File: src/rtl/pipeline_run_monitor.sv
// pipeline_run_monitor: run controller and write-back retirement monitor.
// After a start pulse it counts cycles and retired instructions and ends the
// run on end-PC retirement (after the pipeline drains), on cycle-budget
// exhaustion, or on a hang. done/done_cause are sticky until reset.
// Optional feature macro: MONITOR_PC_RANGE_CHECK_EN builds the retired-PC
// range/alignment checker driving pc_err; otherwise pc_err is tied 0.
//
// state | meaning
// IDLE  | waiting for start; retirements ignored
// RUN   | counting; watching for end PC, budget and hang
// DRAIN | end PC retired; counting while the pipeline empties
// DONE  | run finished; everything frozen until reset
module pipeline_run_monitor #(
    parameter int              PC_W       = 32,
    parameter int              STAGES     = 5,
    parameter logic [PC_W-1:0] TEXT_BASE  = PC_W'(32'h0000_3000),
    parameter int              INST_NUM   = 41,
    parameter logic [PC_W-1:0] END_PC     = TEXT_BASE + PC_W'(4 * (INST_NUM - 1)),
    parameter int              MAX_CYCLES = (INST_NUM + 20) * 5,
    parameter int              HANG_LIMIT = 16,
    parameter int              CNT_W      = 32
) (
    input  logic             clk,
    input  logic             rst,
    input  logic             start,
    input  logic             wb_valid,
    input  logic [PC_W-1:0]  wb_pc,
    output logic [CNT_W-1:0] cycle_cnt,
    output logic [CNT_W-1:0] retire_cnt,
    output logic [PC_W-1:0]  last_pc,
    output logic             busy,
    output logic             done,
    output logic [1:0]       done_cause,
    output logic             pc_err
);
    typedef enum logic [1:0] {S_IDLE, S_RUN, S_DRAIN, S_DONE} state_t;

    localparam logic [CNT_W-1:0] MAX_C   = CNT_W'(MAX_CYCLES);
    localparam logic [CNT_W-1:0] HANG_C  = CNT_W'(HANG_LIMIT);
    localparam logic [CNT_W-1:0] DRAIN_C = CNT_W'(STAGES);
    localparam logic [CNT_W-1:0] ONE     = CNT_W'(1);

    state_t           state, state_nxt;
    logic [1:0]       cause_nxt;
    logic [CNT_W-1:0] idle_run, drain_cnt;
    logic [CNT_W-1:0] cyc_inc, ret_inc, idle_inc;
    logic             counting, end_hit, budget_hit, hang_hit;

    // Saturating increments: counters stick at all-ones instead of wrapping.
    assign cyc_inc  = (cycle_cnt == '1)  ? cycle_cnt  : cycle_cnt + ONE;
    assign ret_inc  = (retire_cnt == '1) ? retire_cnt : retire_cnt + ONE;
    assign idle_inc = (idle_run == '1)   ? idle_run   : idle_run + ONE;

    assign counting   = (state == S_RUN) || (state == S_DRAIN);
    assign end_hit    = wb_valid && (wb_pc == END_PC);
    // '>=' lets a budget reached on the END_PC edge still end the run in DRAIN.
    assign budget_hit = (cyc_inc >= MAX_C);
    // A retiring cycle is not silent, so it can never complete a hang.
    assign hang_hit   = !wb_valid && (idle_inc == HANG_C);

    // State register.
    always_ff @(posedge clk or negedge rst) begin
        if (!rst) state <= S_IDLE;
        else      state <= state_nxt;
    end

    // Next-state and termination cause selection.
    always_comb begin
        state_nxt = state;
        cause_nxt = done_cause;
        case (state)
            S_IDLE: if (start) state_nxt = S_RUN;
            S_RUN: begin
                if (end_hit) begin
                    state_nxt = S_DRAIN;
                end else if (budget_hit) begin
                    state_nxt = S_DONE;
                    cause_nxt = 2'b10;
                end else if (hang_hit) begin
                    state_nxt = S_DONE;
                    cause_nxt = 2'b11;
                end
            end
            S_DRAIN: begin
                if (budget_hit) begin
                    state_nxt = S_DONE;
                    cause_nxt = 2'b10;
                end else if (drain_cnt == ONE) begin
                    state_nxt = S_DONE;
                    cause_nxt = 2'b01;
                end
            end
            S_DONE:  state_nxt = S_DONE;
            default: state_nxt = S_IDLE;
        endcase
    end

    // Counters, last PC, drain timer and registered status outputs.
    always_ff @(posedge clk or negedge rst) begin
        if (!rst) begin
            cycle_cnt  <= '0;
            retire_cnt <= '0;
            last_pc    <= '0;
            idle_run   <= '0;
            drain_cnt  <= '0;
            busy       <= 1'b0;
            done       <= 1'b0;
            done_cause <= 2'b00;
        end else begin
            busy       <= (state_nxt == S_RUN) || (state_nxt == S_DRAIN);
            done       <= (state_nxt == S_DONE);
            done_cause <= cause_nxt;
            if (state == S_IDLE && start) begin
                cycle_cnt  <= '0;
                retire_cnt <= '0;
                last_pc    <= '0;
                idle_run   <= '0;
                drain_cnt  <= '0;
            end else if (counting) begin
                cycle_cnt <= cyc_inc;
                if (wb_valid) begin
                    retire_cnt <= ret_inc;
                    last_pc    <= wb_pc;
                    idle_run   <= '0;
                end else begin
                    idle_run <= idle_inc;
                end
                if (state == S_RUN && end_hit) drain_cnt <= DRAIN_C;
                else if (state == S_DRAIN)     drain_cnt <= drain_cnt - ONE;
            end
        end
    end

`ifdef MONITOR_PC_RANGE_CHECK_EN
    localparam logic [PC_W-1:0] TEXT_END = TEXT_BASE + PC_W'(4 * INST_NUM);

    logic pc_bad;
    assign pc_bad = (wb_pc < TEXT_BASE) || (wb_pc >= TEXT_END) || (wb_pc[1:0] != 2'b00);

    // Sticky flag for any out-of-range or misaligned retirement while monitoring.
    always_ff @(posedge clk or negedge rst) begin
        if (!rst)                             pc_err <= 1'b0;
        else if (counting && wb_valid && pc_bad) pc_err <= 1'b1;
    end
`else
    assign pc_err = 1'b0;
`endif

endmodule

File: config.mk
export PLATFORM = ihp-sg13g2
export DESIGN_NAME = pipeline_run_monitor
export DESIGN_NICKNAME = d
export VERILOG_FILES = /design/src/rtl/pipeline_run_monitor.sv
export SDC_FILE = /design/constraint.sdc
export NUM_CORES = 1
export LEC_CHECK = 0
export ABC_AREA = 1
export BUFFER_PORTS_ARGS = -buffer_cell sg13g2_buf_2
export CAP_MARGIN = 20
export CORE_ASPECT_RATIO = 0.9
export CORE_MARGIN = 25
export CORE_UTILIZATION = 35
export CTS_CLUSTER_SIZE = 5
export DETAILED_ROUTE_END_ITERATION = 6
export SYNTH_ARGS = -nofsm -noshare
export SYNTH_HDL_FRONTEND = slang
export SYNTH_SLANG_ARGS = --single-unit
File: constraint.sdc
create_clock -name clk -period 2.9 [get_ports clk]
set_input_delay 0.29 -clock clk [delete_from_list [all_inputs] [get_ports clk]]
set_output_delay 0.29 -clock clk [all_outputs]
set_load 0.01 [all_outputs]
---- After elaboration in Yosys (flattened, before gate mapping) ----
Index checks and enable logic that the tools add are counted.
Widths: inputs -> output; s select.
operators by class
  add/sub/neg operators ................... 4
  order comparisons ....................... 1
  equal/unequal tests ..................... 16
  mux-type cells .......................... 31
  reductions and logical operators ........ 16
operator list
  kind                   number
  $mux 32                18
  $add 32x1->32 const B  3
  $eq 32x32->1 const B   3
  $eq 32x1->1 const B    1
  $eq 32x14->1 const B   1
  $eq 32x5->1 const B    1
  $ge 32x9->1 const B    1
  $sub 32x1->32 const B  1
  $mux 2                 11
  $eq 2x2->1 const B     4
  $pmux 2 s4             1
  $reduce_bool 2->1      3
  $eq 2x1->1 const B     2
  $logic_and 1x1->1      4
  $pmux 2 s2             1
  $reduce_and 2->1       2
  $reduce_and 4->1       1
  $ne 3x2->1 const B     1
  $ne 3x3->1 const B     1
  $reduce_and 3->1       1
  $reduce_bool 3->1      1
  $logic_not 2->1        1
  $logic_or 1x1->1       2
  $ne 2x1->1 const B     1
  2 further kinds        2
storage, ports and cells
  register bits after elaboration ......... 166
  bits of input ports ..................... 36
  output and inout port bits .............. 101

---- Logic depth before layout (Yosys ltp) ----
Gate-level depths: netlist (run 1).
  depth after elaboration ................. 10
  depth in mapped cells ................... 34
  depth with buffers taken out ............ 33

---- Least setup slack after synthesis (run 1) ----
No wires, ideal clock.
  path type ............................... reg2reg
  from .................................... register cycle_cnt[0]
  to ...................................... register done_cause[0]
  setup time .............................. 118 ps
  data arrival time ....................... 2759 ps
  data required time ...................... 2782 ps
  setup slack ............................. 23 ps
  stages on the path, launching flop included .. 25
  path buffers ............................ 1
  period minus slack after synthesis ...... 2877 ps
  cell sequence ........................... dfrbpq_1 > nand3_1 > nor2_2 > nand4_1 > nor3_2 > nand4_1 > nor3_2 > nand4_1 > nor2_2 > nand4_1 > nor2_1 > nand2_1 > nor3_2 > nand3_1 > inv_2 > nand2_1 > nand2_1 > nand2_1 > nor3_2 > and2_1 > buf_4 > nand3_1 > nand2_2 > nand2_1 > nand2_1
on the way
  longest elaborated chain between the ends .. 6
  elaborated cells on any way between the ends .. 11
  those cells by class .................... add/sub (1); order compare (1); eq/ne (3); mux (5); reduce/logical (1)
ends and longest elaborated chain
  element                                               RTL line  source
  from (decl)                                           28        output logic [CNT_W-1:0] cycle_cnt,
  from (signal assigned)                                120       cycle_cnt <= cyc_inc;
  $add 32x1->32 / $eq 32x32->1 (equally long branches)  50        assign cyc_inc = (cycle_cnt == '1) ? cycle_cnt : cycle_cnt + ONE;
  $mux 32 (*)                                           50
  $ge 32x9->1 (*)                                       57        assign budget_hit = (cyc_inc >= MAX_C);
  $mux 2                                                76        end else if (budget_hit) begin
  $mux 2                                                74        if (end_hit) begin
  $pmux 2 s2                                            71        case (state)
  to (signal assigned)                                  112       done_cause <= cause_nxt;
  to (decl)                                             33        output logic [1:0] done_cause,
Mark *: on every way between the ends. The rest lies on a longest branch, timed or not. The select of a mux whose other input is x is not followed.
A chain may end at the register's enable or synchronous reset.

---- Worst setup path in the final report (run 1) ----
  from .................................... register idle_run[1]
  to ...................................... register busy
on the way
  longest elaborated chain between the ends .. 10
  elaborated cells on any way between the ends .. 12
  those cells by class .................... add/sub (1); eq/ne (4); mux (5); reduce/logical (2)
ends and longest elaborated chain
  element                                               RTL line  source
  from (decl)                                           45        logic [CNT_W-1:0] idle_run, drain_cnt;
  from (signal assigned)                                126       idle_run <= idle_inc;
  $add 32x1->32 / $eq 32x32->1 (equally long branches)  52        assign idle_inc = (idle_run == '1) ? idle_run : idle_run + ONE;
  $mux 32 (*)                                           52
  $eq 32x5->1 (*)                                       59        assign hang_hit = !wb_valid && (idle_inc == HANG_C);
  $logic_and 1x1->1 (*)                                 59
  $mux 2 (*)                                            79        end else if (hang_hit) begin
  $mux 2 (*)                                            76
  $mux 2 (*)                                            74
  $pmux 2 s4 (*)                                        71
  net state_nxt[1]                                      43        state_t state, state_nxt;
  $eq 2x1->1 / $eq 2x2->1 (equally long branches)       110       busy <= (state_nxt == S_RUN) || (state_nxt == S_DRAIN);
  $logic_or 1x1->1 (*)                                  110
  to (signal assigned)                                  110
  to (decl)                                             31        output logic busy,
Mark *: on every way through the listed nets, which the timed path passes. The rest lies on a longest branch.

==> results_tabular.tex, run 1 <==
\begin{tabular}{lr}
\hline
Metric & Value \\
\hline
\multicolumn{2}{l}{\textbf{Synth}} \\
Yosys reg bits & 166 \\
Biggest area contributors in the synthesized netlist & sg13g2\_dfrbpq\_1 (52\%), sg13g2\_o21ai\_1 (8.9\%), sg13g2\_nand2\_1 (6.4\%) \\
Number of cells produced by synthesis & 1063 \\
Number of different library cells in the post-synthesis netlist & 31 \\
Synth warnings & 1 \\
Mapped Avg Cell Area & 14.8 µm² \\
Portion of the post-synthesis area used by sequential elements & 51.6\% \\
Fraction of synthesized cell area taken by the top area cell type & 51.6\% \\
Main synth FF type & sg13g2\_dfrbpq\_1 \\
Synthesized netlist net count & 1099 \\
Area of the mapped netlist & 0.0158 mm² \\
Most used standard cells in the synthesized netlist & sg13g2\_dfrbpq\_1 (166), sg13g2\_o21ai\_1 (154), sg13g2\_inv\_1 (147) \\
Library cell with the largest summed area after synthesis & sg13g2\_dfrbpq\_1 \\
Most frequently used cell type in the post-synthesis netlist & sg13g2\_dfrbpq\_1 \\
\multicolumn{2}{l}{\textbf{Worst hold path}} \\
Launch instance of the worst min-delay path & wb\_pc[21] \\
Path class of the lowest-slack min-delay path & input pin to flop \\
\multicolumn{2}{l}{\textbf{Layout}} \\
Final nets & 1434 \\
Final standard cell count with taps included and fillers excluded & 1402 \\
Area Overhead vs Synth & 26.5\% \\
Antenna cells & 0 \\
Share of post-route cells with drive strength above 1 & 20.8\% \\
\multicolumn{2}{l}{\textbf{Setup path}} \\
R2r startpoint & idle\_run[1] \\
Sum of buffers and inverters on the critical path & 5 \\
Critical Path Start & idle\_run[1] \\
Worst Path Required & 3.15 ns \\
Max FO, Critical Path & 4 \\
Worst setup EP type & flop \\
Worst endpoint data arrival time & 3.10 ns \\
Crit path largest cell delay & 0.20 ns \\
Slowest stage cell on the critical path & sg13g2\_dfrbpq\_2 \\
Gate family responsible for the most delay along the worst path & simple AND/OR/NAND/NOR gates \\
Worst Setup Start Kind & flop \\
Critical Setup Path Class & flop to flop \\
\multicolumn{2}{l}{\textbf{Clock network}} \\
Number of buffers added by the clock tree synthesis step & 49 \\
Longest Clk Path Bufs & 3 \\
\# H-tree levels & 5 \\
Clock latency on the worst-skew pair & 0.37 ns \\
CTS tree & done \\
Clock sink total & 166 \\
Root Driver & sg13g2\_buf\_8 \\
Hold buffer count at cts & 0 \\
Reg clk slew, reported paths & 0.03 ns \\
\multicolumn{2}{l}{\textbf{Routing}} \\
Post-route DRC violation count & 0 \\
Routed length per placed instance & 25.1 µm \\
Number of vias after detailed routing & 8078 \\
1st-pass router iterations & 5 \\
Remaining antenna violation count & 0 \\
Final WL & 35.2 mm \\
Initial detailed-routing violation count & 433 \\
Vias/cell & 5.76 \\
\multicolumn{2}{l}{\textbf{Power}} \\
Peak supply drop & 3.04 mV \\
Final total power & 5.62 mW \\
Share of total power in sequential cells & 54.3\% \\
Portion of total power attributed to the clock network & 42.9\% \\
Reported leakage power & 1610 nW \\
Power density of the placed cells & 282 mW/mm² \\
Net Switching & 0.885 mW \\
Internal power component & 4.74 mW \\
Switching Share & 15.7\% \\
Combinational cell fraction of total power & 2.8\% \\
\multicolumn{2}{l}{\textbf{Floorplan}} \\
Area of the die & 0.0688 mm² \\
Area inside the core boundary & 0.0439 mm² \\
FP Rows & 52 \\
Number of placed I/O pins & 137 \\
Number of well taps & 0 \\
Initial cell density of the core & 35.9\% \\
Die span in y & 251 µm \\
Horizontal die dimension & 274 µm \\
\multicolumn{2}{l}{\textbf{STA}} \\
Final slew viol count & 0 \\
Shortest period the worst path allows & 2.85 ns \\
Max Clk Rate & 351 MHz \\
Worst hold slack after final layout & 0.0926 ns \\
Tightest Pin Transition & 0.319 ns \\
Max-fanout violation count & 1 \\
Final setup vio count & 0 \\
Fraction of the cycle the final worst path needs & 98.3\% \\
Worst clock skew & 0.00560 ns \\
Headroom to the max-slew limit & 87.3\% \\
Final Hold Vio Count & 0 \\
Unrepaired setup endpoints after global routing & true \\
\multicolumn{2}{l}{\textbf{GRT}} \\
Number of global-route vias before repair & 8196 \\
All-layer global routing usage & 6.58\% \\
Global-route wire length before repair & 54.1 mm \\
Maximum number of pins on one net before global-route repair & 17 \\
Residual overflow from global routing & 0 \\
Initial antenna violation count & 0 \\
\multicolumn{2}{l}{\textbf{Placed design}} \\
Placed Instances & 1286 \\
GPL Wtd Cong & 0.534 \\
Placed wire-length estimate after detailed placement & 26.7 mm \\
Count of input and output buffers & 135 \\
\multicolumn{2}{l}{\textbf{Run}} \\
Max-cap check violation count & 0 \\
\multicolumn{2}{l}{\textbf{Run status}} \\
Status & complete, but fails checks \\
Failing checks & max-fanout violations \\
\hline
\end{tabular}
[layer usage]
layer	routed length [µm]	track usage, %
Metal2	18200	15.4
Metal3	16200	11.2
Metal4	839	0.202
Metal5	43	0
[metrics by stage]
| step | utilization (%) | area (µm²) | TNS (ns) | setup slack (ns) |
|---|---|---|---|---|
| 6_report | 45.4 | 19900 | 0 | 0.0480 |
| 3_3_place_gp | 40.2 | 17600 | 0 | 0.0130 |
| 5_1_grt | 45.4 | 19900 | -2.56 | -0.217 |
| 4_1_cts | 43.9 | 19300 | 0 | 0.000608 |
| 3_5_place_dp | 40.2 | 17600 | -1.33 | -0.0972 |
| 2_1_floorplan | - | 15800 | 0 | 0.0233 |
[state kept, by name, indices dropped and copies added, names as in the netlist]
signal,cells
drain_cnt,32
done,1
state,2
done_cause,2
cycle_cnt,32
idle_run,32
busy,1
retire_cnt,32
last_pc,32
[tightest hold or removal path, cell delays in order]
cell	delay, ns
sg13g2_buf_2	0.06
sg13g2_nand3_1	0.04
sg13g2_o21ai_1	0.04
[logic make-up after synthesis]
kind of cell	synth area share, %
and+or+nand+nor	23.2
xor gates and xnor gates	3.13
DFF	51.6
other	0.0460
AOI/OAI and AO/OA	14.5
buffers and inverters	7.56
[what timing repair did]
action                     in CTS  in global routing
gates resized for setup         3                 65
setup endpoints to repair      29                 66
pin swaps                       1                 32
setup buffers                   9                 54
[path summary, 6_finish.rpt]
kind                                       to  slack, ns  depth (start not counted)
worst max-delay path                     busy       0.05                         25
worst min register to register  done_cause[1]       0.29                          2
worst max register to register           busy       0.05                         25
min in group asynchronous        idle_run[12]       0.35                          2
max in group asynchronous       retire_cnt[5]       1.93                          4
worst min-delay path              last_pc[21]       0.09                          3
[placed cells by master (no fill, tap or decap), drive strengths merged, types with 31 or more instances in the layout]
| cell | count |
|---|---|
| nor2 | 101 |
| a21oi | 50 |
| nand3 | 85 |
| o21ai | 154 |
| a21o | 31 |
| nor3 | 35 |
| inv | 157 |
| xnor2 | 34 |
| dfrbpq | 166 |
| nand2 | 151 |
| buf | 376 |
[power groups by stage]
stage,Sequential [mW],Clock [mW],Combinational (mW)
final,3.05,2.41,0.158
after global routing,3.06,2.55,0.178
after CTS,3.05,2.45,0.162
after detailed placement,3.07,0,0.162
after global placement,3.07,0,0.160
after floorplan,3.08,0,0.0437
[final cells by class]
class	instances	area, µm²
Clock buffer	49	1500
Clock inverter	6	32.7
Fill cell	2670	23900
Inverter	151	838
Multi-Input combinational cell	702	6640
Sequential cell	166	8140
Tie cell	1	7.26
Timing Repair Buffer	327	2770
Note: power is estimated with default switching activity, not from simulation.
==> inputs of run 2 (changes only) <==
clock period = 2.6 ns   (was 2.9 ns; I/O delays follow)
==> run 2 against run 1 <==
Net effect: the run ends with max-fanout violations, negative setup slack unresolved; critical path depth fell by 2; cell area rose by 8.4%; via count rose by 9.0%; combinational power rose by 18%; die area did not move; clock power rose by 12%; clock skew barely moved; maximum frequency fell by 1.6%; non-clock buffer count rose by 138; core utilization rose by 3.8 points.
==> results_tabular.tex, run 2 (same netlist as run 1, synthesis figures left out) <==
\begin{tabular}{lr}
\hline
Metric & Value \\
\hline
\multicolumn{2}{l}{\textbf{Routing}} \\
Remaining antenna violation count & 0 (unchanged) \\
Initial detailed-routing violation count & 542 (was 433) \\
Final WL & 37.0 mm (was 35.2 mm) \\
Post-route DRC violation count & 0 (unchanged) \\
Sum of routed wire segments on Metal2 & 21.4 mm (was 18.2 mm) \\
Metal3 layer wire length in the routed design & 14.5 mm (was 16.2 mm) \\
Metal4 Routed Length & 1.07 mm (was 839 µm) \\
Number of vias after detailed routing & 8805 (was 8078) \\
1st-pass router iterations & 4 (was 5) \\
Vias/cell & 5.71 (was 5.76) \\
Routed length per placed instance & 24.0 µm (was 25.1 µm) \\
\multicolumn{2}{l}{\textbf{Run}} \\
Max-cap check violation count & 0 (unchanged) \\
\multicolumn{2}{l}{\textbf{GRT}} \\
Initial antenna violation count & 0 (unchanged) \\
Number of global-route vias before repair & 8845 (was 8196) \\
Global-route wire length before repair & 56.6 mm (was 54.1 mm) \\
All-layer global routing usage & 6.82\% (was 6.58\%) \\
Residual overflow from global routing & 0 (unchanged) \\
Maximum number of pins on one net before global-route repair & 17 (unchanged) \\
\multicolumn{2}{l}{\textbf{Power}} \\
Peak supply drop & 4.42 mV (was 3.04 mV) \\
Net Switching & 0.984 mW (was 0.885 mW) \\
Combinational cell fraction of total power & 3.0\% (was 2.8\%) \\
Reported leakage power & 1540 nW (was 1610 nW) \\
Share of total power in sequential cells & 54.2\% (was 54.3\%) \\
Power density of the placed cells & 290 mW/mm² (was 282 mW/mm²) \\
Final total power & 6.28 mW (was 5.62 mW) \\
Internal power component & 5.29 mW (was 4.74 mW) \\
Switching Share & 15.7\% (about the same) \\
Portion of total power attributed to the clock network & 42.8\% (was 42.9\%) \\
\multicolumn{2}{l}{\textbf{Layout}} \\
Antenna cells & 0 (unchanged) \\
Final standard cell count with taps included and fillers excluded & 1541 (was 1402) \\
Area Overhead vs Synth & 37.1\% (was 26.5\%) \\
Layout Utilization & 49.3\% (was 45.4\%) \\
Most used cells in the layout excluding fill and tap cells & sg13g2\_buf\_1 (288), sg13g2\_dfrbpq\_1 (159), sg13g2\_o21ai\_1 (154) (was sg13g2\_buf\_1 (168), sg13g2\_dfrbpq\_1 (162), sg13g2\_o21ai\_1 (154)) \\
Share of post-route cells with drive strength above 1 & 22.3\% (was 20.8\%) \\
Final nets & 1572 (was 1434) \\
Final instance area & 0.0216 mm² (was 0.0199 mm²) \\
Most common cell after layout, fill and taps aside & sg13g2\_buf\_1 (unchanged) \\
\multicolumn{2}{l}{\textbf{STA}} \\
Total negative slack for setup checks & -8.72 ns (was 0 ns) \\
Headroom to the max-slew limit & 79.8\% (was 87.3\%) \\
Max-fanout violation count & 1 (unchanged) \\
Max Clk Rate & 345 MHz (was 351 MHz) \\
Worst clock skew & 0.00523 ns (was 0.00560 ns) \\
Shortest period the worst path allows & 2.90 ns (was 2.85 ns) \\
Worst setup slack after layout & -0.300 ns (was 0.0480 ns) \\
Final setup vio count & 53 (was 0) \\
Final Hold Vio Count & 0 (unchanged) \\
Fraction of the cycle the final worst path needs & 112\% (was 98.3\%) \\
Unrepaired setup endpoints after global routing & true (unchanged) \\
Final slew viol count & 0 (unchanged) \\
Tightest Pin Transition & 0.508 ns (was 0.319 ns) \\
Worst hold slack after final layout & 0.0721 ns (was 0.0926 ns) \\
\multicolumn{2}{l}{\textbf{Floorplan}} \\
Number of placed I/O pins & 137 (unchanged) \\
Horizontal die dimension & 274 µm (unchanged) \\
Die span in y & 251 µm (unchanged) \\
Area inside the core boundary & 0.0439 mm² (unchanged) \\
Initial cell density of the core & 35.9\% (unchanged) \\
Area of the die & 0.0688 mm² (unchanged) \\
Number of well taps & 0 (unchanged) \\
FP Rows & 52 (unchanged) \\
\multicolumn{2}{l}{\textbf{Setup path}} \\
Max FO, Critical Path & 3 (was 4) \\
Crit path largest cell delay & 0.20 ns (about the same) \\
Critical Setup Path Class & flop to flop (unchanged) \\
Cells along the critical path & nand3\_1 > nor2\_2 > buf\_1 > nand4\_1 > nor3\_2 > nand3\_1 > nor2\_2 > nand2\_2 > nor3\_2 > nand3\_1 > nor3\_2 > nand3\_1 > xnor2\_1 > nor2b\_2 > nand3\_1 > nor3\_2 > nand2\_2 > nor3\_2 > and2\_2 > nand3\_1 > nand2\_2 > nand2\_1 > nand2\_1 \\
Worst Path Required & 2.85 ns (was 3.15 ns) \\
Cell seen most often among critical-path stages & sg13g2\_nand3\_1 \\
Slowest stage cell on the critical path & sg13g2\_nand3\_1 (was sg13g2\_dfrbpq\_2) \\
Worst endpoint data arrival time & 3.15 ns (was 3.10 ns) \\
Worst Setup Start Kind & flop (unchanged) \\
Worst setup EP type & flop (unchanged) \\
\multicolumn{2}{l}{\textbf{Run status}} \\
Status & complete, but fails checks (unchanged) \\
Failing checks & max-fanout violations, negative setup slack (was max-fanout violations) \\
\multicolumn{2}{l}{\textbf{Placed design}} \\
GPL Wtd Cong & 0.491 (was 0.534) \\
Worst slack at placement & -0.121 ns (was -0.0972 ns) \\
Post-placement cell area & 0.0183 mm² (was 0.0176 mm²) \\
Placed Instances & 1357 (was 1286) \\
Count of input and output buffers & 135 (unchanged) \\
Placed wire-length estimate after detailed placement & 26.6 mm (was 26.7 mm) \\
\multicolumn{2}{l}{\textbf{Clock network}} \\
\# H-tree levels & 5 (unchanged) \\
Clock sink total & 166 (unchanged) \\
Root Driver & sg13g2\_buf\_8 (unchanged) \\
CTS tree & done (unchanged) \\
Longest Clk Path Bufs & 3 (unchanged) \\
Reg clk slew, reported paths & 0.03 ns (about the same) \\
Clock latency on the worst-skew pair & 0.37 ns (about the same) \\
Hold buffer count at cts & 0 (unchanged) \\
Number of buffers added by the clock tree synthesis step & 49 (unchanged) \\
\multicolumn{2}{l}{\textbf{Worst hold path}} \\
Path class of the lowest-slack min-delay path & input pin to flop (unchanged) \\
\hline
\end{tabular}
-- run 2: changes by cell type in the layout (fill, tap and decap cells not counted), sizes merged --
cell,delta
buf,+139
-- run 2: worst max-delay path, delay by kind of cell, from the launching register on --
kind                   cells  cell delay (ns)
AND/OR/NAND/NOR           21             2.39
flip-flops                 1             0.18
XOR/XNOR                   1             0.15
buffers and inverters      1             0.08
-- run 2: area by class of cell --
type	instances	area, µm²
clock buffer	50	1510
clock inverter	6	32.7
fill	2556	22300
inverter	151	875
multi-input combinational	702	6790
sequential	166	8140
tie	1	7.26
timing repair buffer	465	4260
-- run 2: worst paths after layout --
kind | startpoint | slack, ns | cells past startpoint | to
setup / recovery | cycle_cnt[1] | -0.30 | 23 | done_cause[0]
hold / removal | wb_pc[17] | 0.07 | 3 | last_pc[17]
setup reg to reg | cycle_cnt[1] | -0.30 | 23 | done_cause[0]
hold reg to reg | drain_cnt[27] | 0.29 | 2 | drain_cnt[27]
max in group asynchronous | rst | 1.67 | 4 | drain_cnt[10]
min in group asynchronous | rst | 0.31 | 2 | drain_cnt[25]
-- run 2: timing repair --
item,in CTS,in global routing
gates cloned,0,0
pin swaps,30,63
setup buffers,117,37
setup endpoints to repair,46,95
gates resized for setup,22,110
-- run 2: power by group through the flow --
| stage | sequential, mW | clock [mW] | combinational (mW) |
|---|---|---|---|
| 2_1_floorplan | 3.44 | 0 | 0.0494 |
| 3_3_place_gp | 3.43 | 0 | 0.186 |
| 3_5_place_dp | 3.43 | 0 | 0.187 |
| 4_1_cts | 3.40 | 2.72 | 0.188 |
| 5_1_grt | 3.41 | 2.83 | 0.208 |
| 6_report | 3.40 | 2.69 | 0.186 |
-- run 2: routing by layer --
metal   up-vias  track usage (%)  part of all wire, %
Metal3      218             10.1                   39
Metal4        0            0.139                  2.9
Metal5        -                0                    0
Metal2     3996             18.0                   58
Metal1     4591                -                    -
==> inputs of run 3 (changes only) <==
PLACE_DENSITY = 0.6   (was default)
==> run 3 against run 2 <==
Net effect: the flow still finishes with violations (max-fanout violations, negative setup slack); maximum frequency decreased by 9.2%; die area unchanged; hold slack got worse by 0.00091 ns; count of clock-buffer cells in the layout unchanged; register-to-register slack got worse by 0.09 ns; critical path depth increased by 9; cell area increased by 0.75%; clock skew about the same.
==> results_tabular.tex, run 3 (same netlist as run 1, synthesis figures left out) <==
\begin{tabular}{lr}
\hline
Metric & Value \\
\hline
\multicolumn{2}{l}{\textbf{STA}} \\
Worst hold slack after final layout & 0.0711 ns (was 0.0721 ns) \\
Shortest period the worst path allows & 3.19 ns (was 2.90 ns) \\
Total negative slack for setup checks & -16.20 ns (was -8.72 ns) \\
Unrepaired setup endpoints after global routing & true (unchanged) \\
Tightest Pin Transition & 0.288 ns (was 0.508 ns) \\
Final Hold Vio Count & 0 (unchanged) \\
Worst clock skew & 0.00503 ns (was 0.00523 ns) \\
Fraction of the cycle the final worst path needs & 123\% (was 112\%) \\
Max-fanout violation count & 1 (unchanged) \\
Max Clk Rate & 313 MHz (was 345 MHz) \\
Final slew viol count & 0 (unchanged) \\
Final setup vio count & 76 (was 53) \\
Worst setup slack after layout & -0.593 ns (was -0.300 ns) \\
Headroom to the max-slew limit & 88.5\% (was 79.8\%) \\
\multicolumn{2}{l}{\textbf{Clock network}} \\
Reg clk slew, reported paths & 0.03 ns (about the same) \\
Number of buffers added by the clock tree synthesis step & 49 (unchanged) \\
Clock latency on the worst-skew pair & 0.37 ns (about the same) \\
Hold buffer count at cts & 0 (unchanged) \\
\# H-tree levels & 5 (unchanged) \\
Clock sink total & 166 (unchanged) \\
Longest Clk Path Bufs & 3 (unchanged) \\
CTS tree & done (unchanged) \\
Root Driver & sg13g2\_buf\_8 (unchanged) \\
\multicolumn{2}{l}{\textbf{Placed design}} \\
Placed wire-length estimate after detailed placement & 26.7 mm (was 26.6 mm) \\
GPL Wtd Cong & 0.485 (was 0.491) \\
Post-placement cell area & 0.0184 mm² (was 0.0183 mm²) \\
Count of input and output buffers & 135 (unchanged) \\
\multicolumn{2}{l}{\textbf{Routing}} \\
Number of vias after detailed routing & 9056 (was 8805) \\
Vias/cell & 5.71 (about the same) \\
Initial detailed-routing violation count & 601 (was 542) \\
1st-pass router iterations & 5 (was 4) \\
Routed length per placed instance & 24.1 µm (was 24.0 µm) \\
Remaining antenna violation count & 0 (unchanged) \\
Final WL & 38.2 mm (was 37.0 mm) \\
Post-route DRC violation count & 0 (unchanged) \\
\multicolumn{2}{l}{\textbf{GRT}} \\
Global-route wire length before repair & 57.0 mm (was 56.6 mm) \\
Maximum number of pins on one net before global-route repair & 17 (unchanged) \\
All-layer global routing usage & 6.92\% (was 6.82\%) \\
Residual overflow from global routing & 0 (unchanged) \\
Number of global-route vias before repair & 8936 (was 8845) \\
Initial antenna violation count & 0 (unchanged) \\
\multicolumn{2}{l}{\textbf{Run status}} \\
Status & complete, but fails checks (unchanged) \\
Failing checks & max-fanout violations, negative setup slack (unchanged) \\
\multicolumn{2}{l}{\textbf{Layout}} \\
Number of fillers in the final layout & 2506 (was 2556) \\
Most common cell after layout, fill and taps aside & sg13g2\_buf\_1 (unchanged) \\
Final instance area & 0.0218 mm² (was 0.0216 mm²) \\
Share of post-route cells with drive strength above 1 & 20.7\% (was 22.3\%) \\
Most used cells in the layout excluding fill and tap cells & sg13g2\_buf\_1 (339), sg13g2\_dfrbpq\_1 (159), sg13g2\_o21ai\_1 (154) (was sg13g2\_buf\_1 (288), sg13g2\_dfrbpq\_1 (159), sg13g2\_o21ai\_1 (154)) \\
Final nets & 1617 (was 1572) \\
Antenna cells & 0 (unchanged) \\
Layout Utilization & 49.6\% (was 49.3\%) \\
Multi-input combinational cell area & 0.00673 mm² (was 0.00679 mm²) \\
Total area of sequential cells & 0.00814 mm² (unchanged) \\
Area Overhead vs Synth & 38.2\% (was 37.1\%) \\
\multicolumn{2}{l}{\textbf{Setup path}} \\
Max FO, Critical Path & 4 (was 3) \\
Worst Setup Start Kind & flop (unchanged) \\
Register-to-register path setup slack & -0.39 ns (was -0.30 ns) \\
Slowest stage cell on the critical path & sg13g2\_dfrbpq\_2 (was sg13g2\_nand3\_1) \\
Worst endpoint data arrival time & 2.93 ns (was 3.15 ns) \\
Worst Path Required & 2.34 ns (was 2.85 ns) \\
Cell seen most often among critical-path stages & sg13g2\_buf\_1 (was sg13g2\_nand3\_1) \\
Worst setup EP type & output port (was flop) \\
Critical Setup Path Class & flop to output port (was flop to flop) \\
Crit path largest cell delay & 0.19 ns (was 0.20 ns) \\
\multicolumn{2}{l}{\textbf{Floorplan}} \\
Number of well taps & 0 (unchanged) \\
Horizontal die dimension & 274 µm (unchanged) \\
Number of placed I/O pins & 137 (unchanged) \\
Area inside the core boundary & 0.0439 mm² (unchanged) \\
FP Rows & 52 (unchanged) \\
Initial cell density of the core & 35.9\% (unchanged) \\
Area of the die & 0.0688 mm² (unchanged) \\
Die span in y & 251 µm (unchanged) \\
\multicolumn{2}{l}{\textbf{Power}} \\
Final total power & 6.27 mW (was 6.28 mW) \\
Peak supply drop & 4.23 mV (was 4.42 mV) \\
Reported leakage power & 1530 nW (was 1540 nW) \\
Power density of the placed cells & 288 mW/mm² (was 290 mW/mm²) \\
\multicolumn{2}{l}{\textbf{Worst hold path}} \\
Path class of the lowest-slack min-delay path & input pin to flop (unchanged) \\
\multicolumn{2}{l}{\textbf{Run}} \\
Max-cap check violation count & 0 (unchanged) \\
\hline
\end{tabular}
-- run 3: changes by cell type in the layout (fill, tap and decap cells not counted), sizes merged --
cell  change
buf      +45
-- run 3: what timing repair did --
item                       in CTS  in global routing
setup endpoints to repair      52                100
setup buffers                 115                 69
gates resized for setup        15                 95
hold endpoints to repair        0                  0
pin swaps                      12                 50
-- run 3: layout make-up --
class                   instances  area share (%)
clock buffers                  50            6.94
multi-input cells             702            30.9
inverters                     151            3.93
tie cells                       1          0.0333
repair buffers                510            20.6
clock inverters                 6           0.150
flip-flops and latches        166            37.4
-- run 3: path summary, 6_finish.rpt --
check / end / from / cells after the start
min in group asynchronous: drain_cnt[11] / rst / 1
hold / removal: last_pc[11] / wb_pc[11] / 3
hold reg to reg: drain_cnt[23] / drain_cnt[23] / 2
max in group asynchronous: last_pc[10] / rst / 4
setup reg to reg: retire_cnt[5] / retire_cnt[0] / 34
setup / recovery: cycle_cnt[1] / cycle_cnt[1] / 32
-- run 3: report_power, final --
part,total (mW),internal [mW],switching (mW)
Clock,2.68,1.83,0.846
Combinational,0.188,0.0774,0.110
Sequential,3.40,3.38,0.0227
Total,6.27,5.29,0.979
-- run 3: metrics by stage --
step	setup WS [ns]	instances
floorplan	-0.221	1063
global placement	-0.159	1369
detailed placement	-0.226	1369
CTS	-0.183	1540
global route	-0.790	1586
finish	-0.593	1586
-- run 3: metal layers --
| metal | share of wire, % | global-route usage, % | wire (µm) |
|---|---|---|---|
| Metal2 | 55 | 17.7 | 20800 |
| Metal3 | 40 | 10.3 | 15200 |
| Metal4 | 5.7 | 0.549 | 2190 |
| Metal5 | 0 | 0 | 0 |
-- run 3: critical path, delay by kind of cell, from the launching register on --
family	cells	cell delay, ns
buffers and inverters	32	2.34
flip-flops	1	0.19
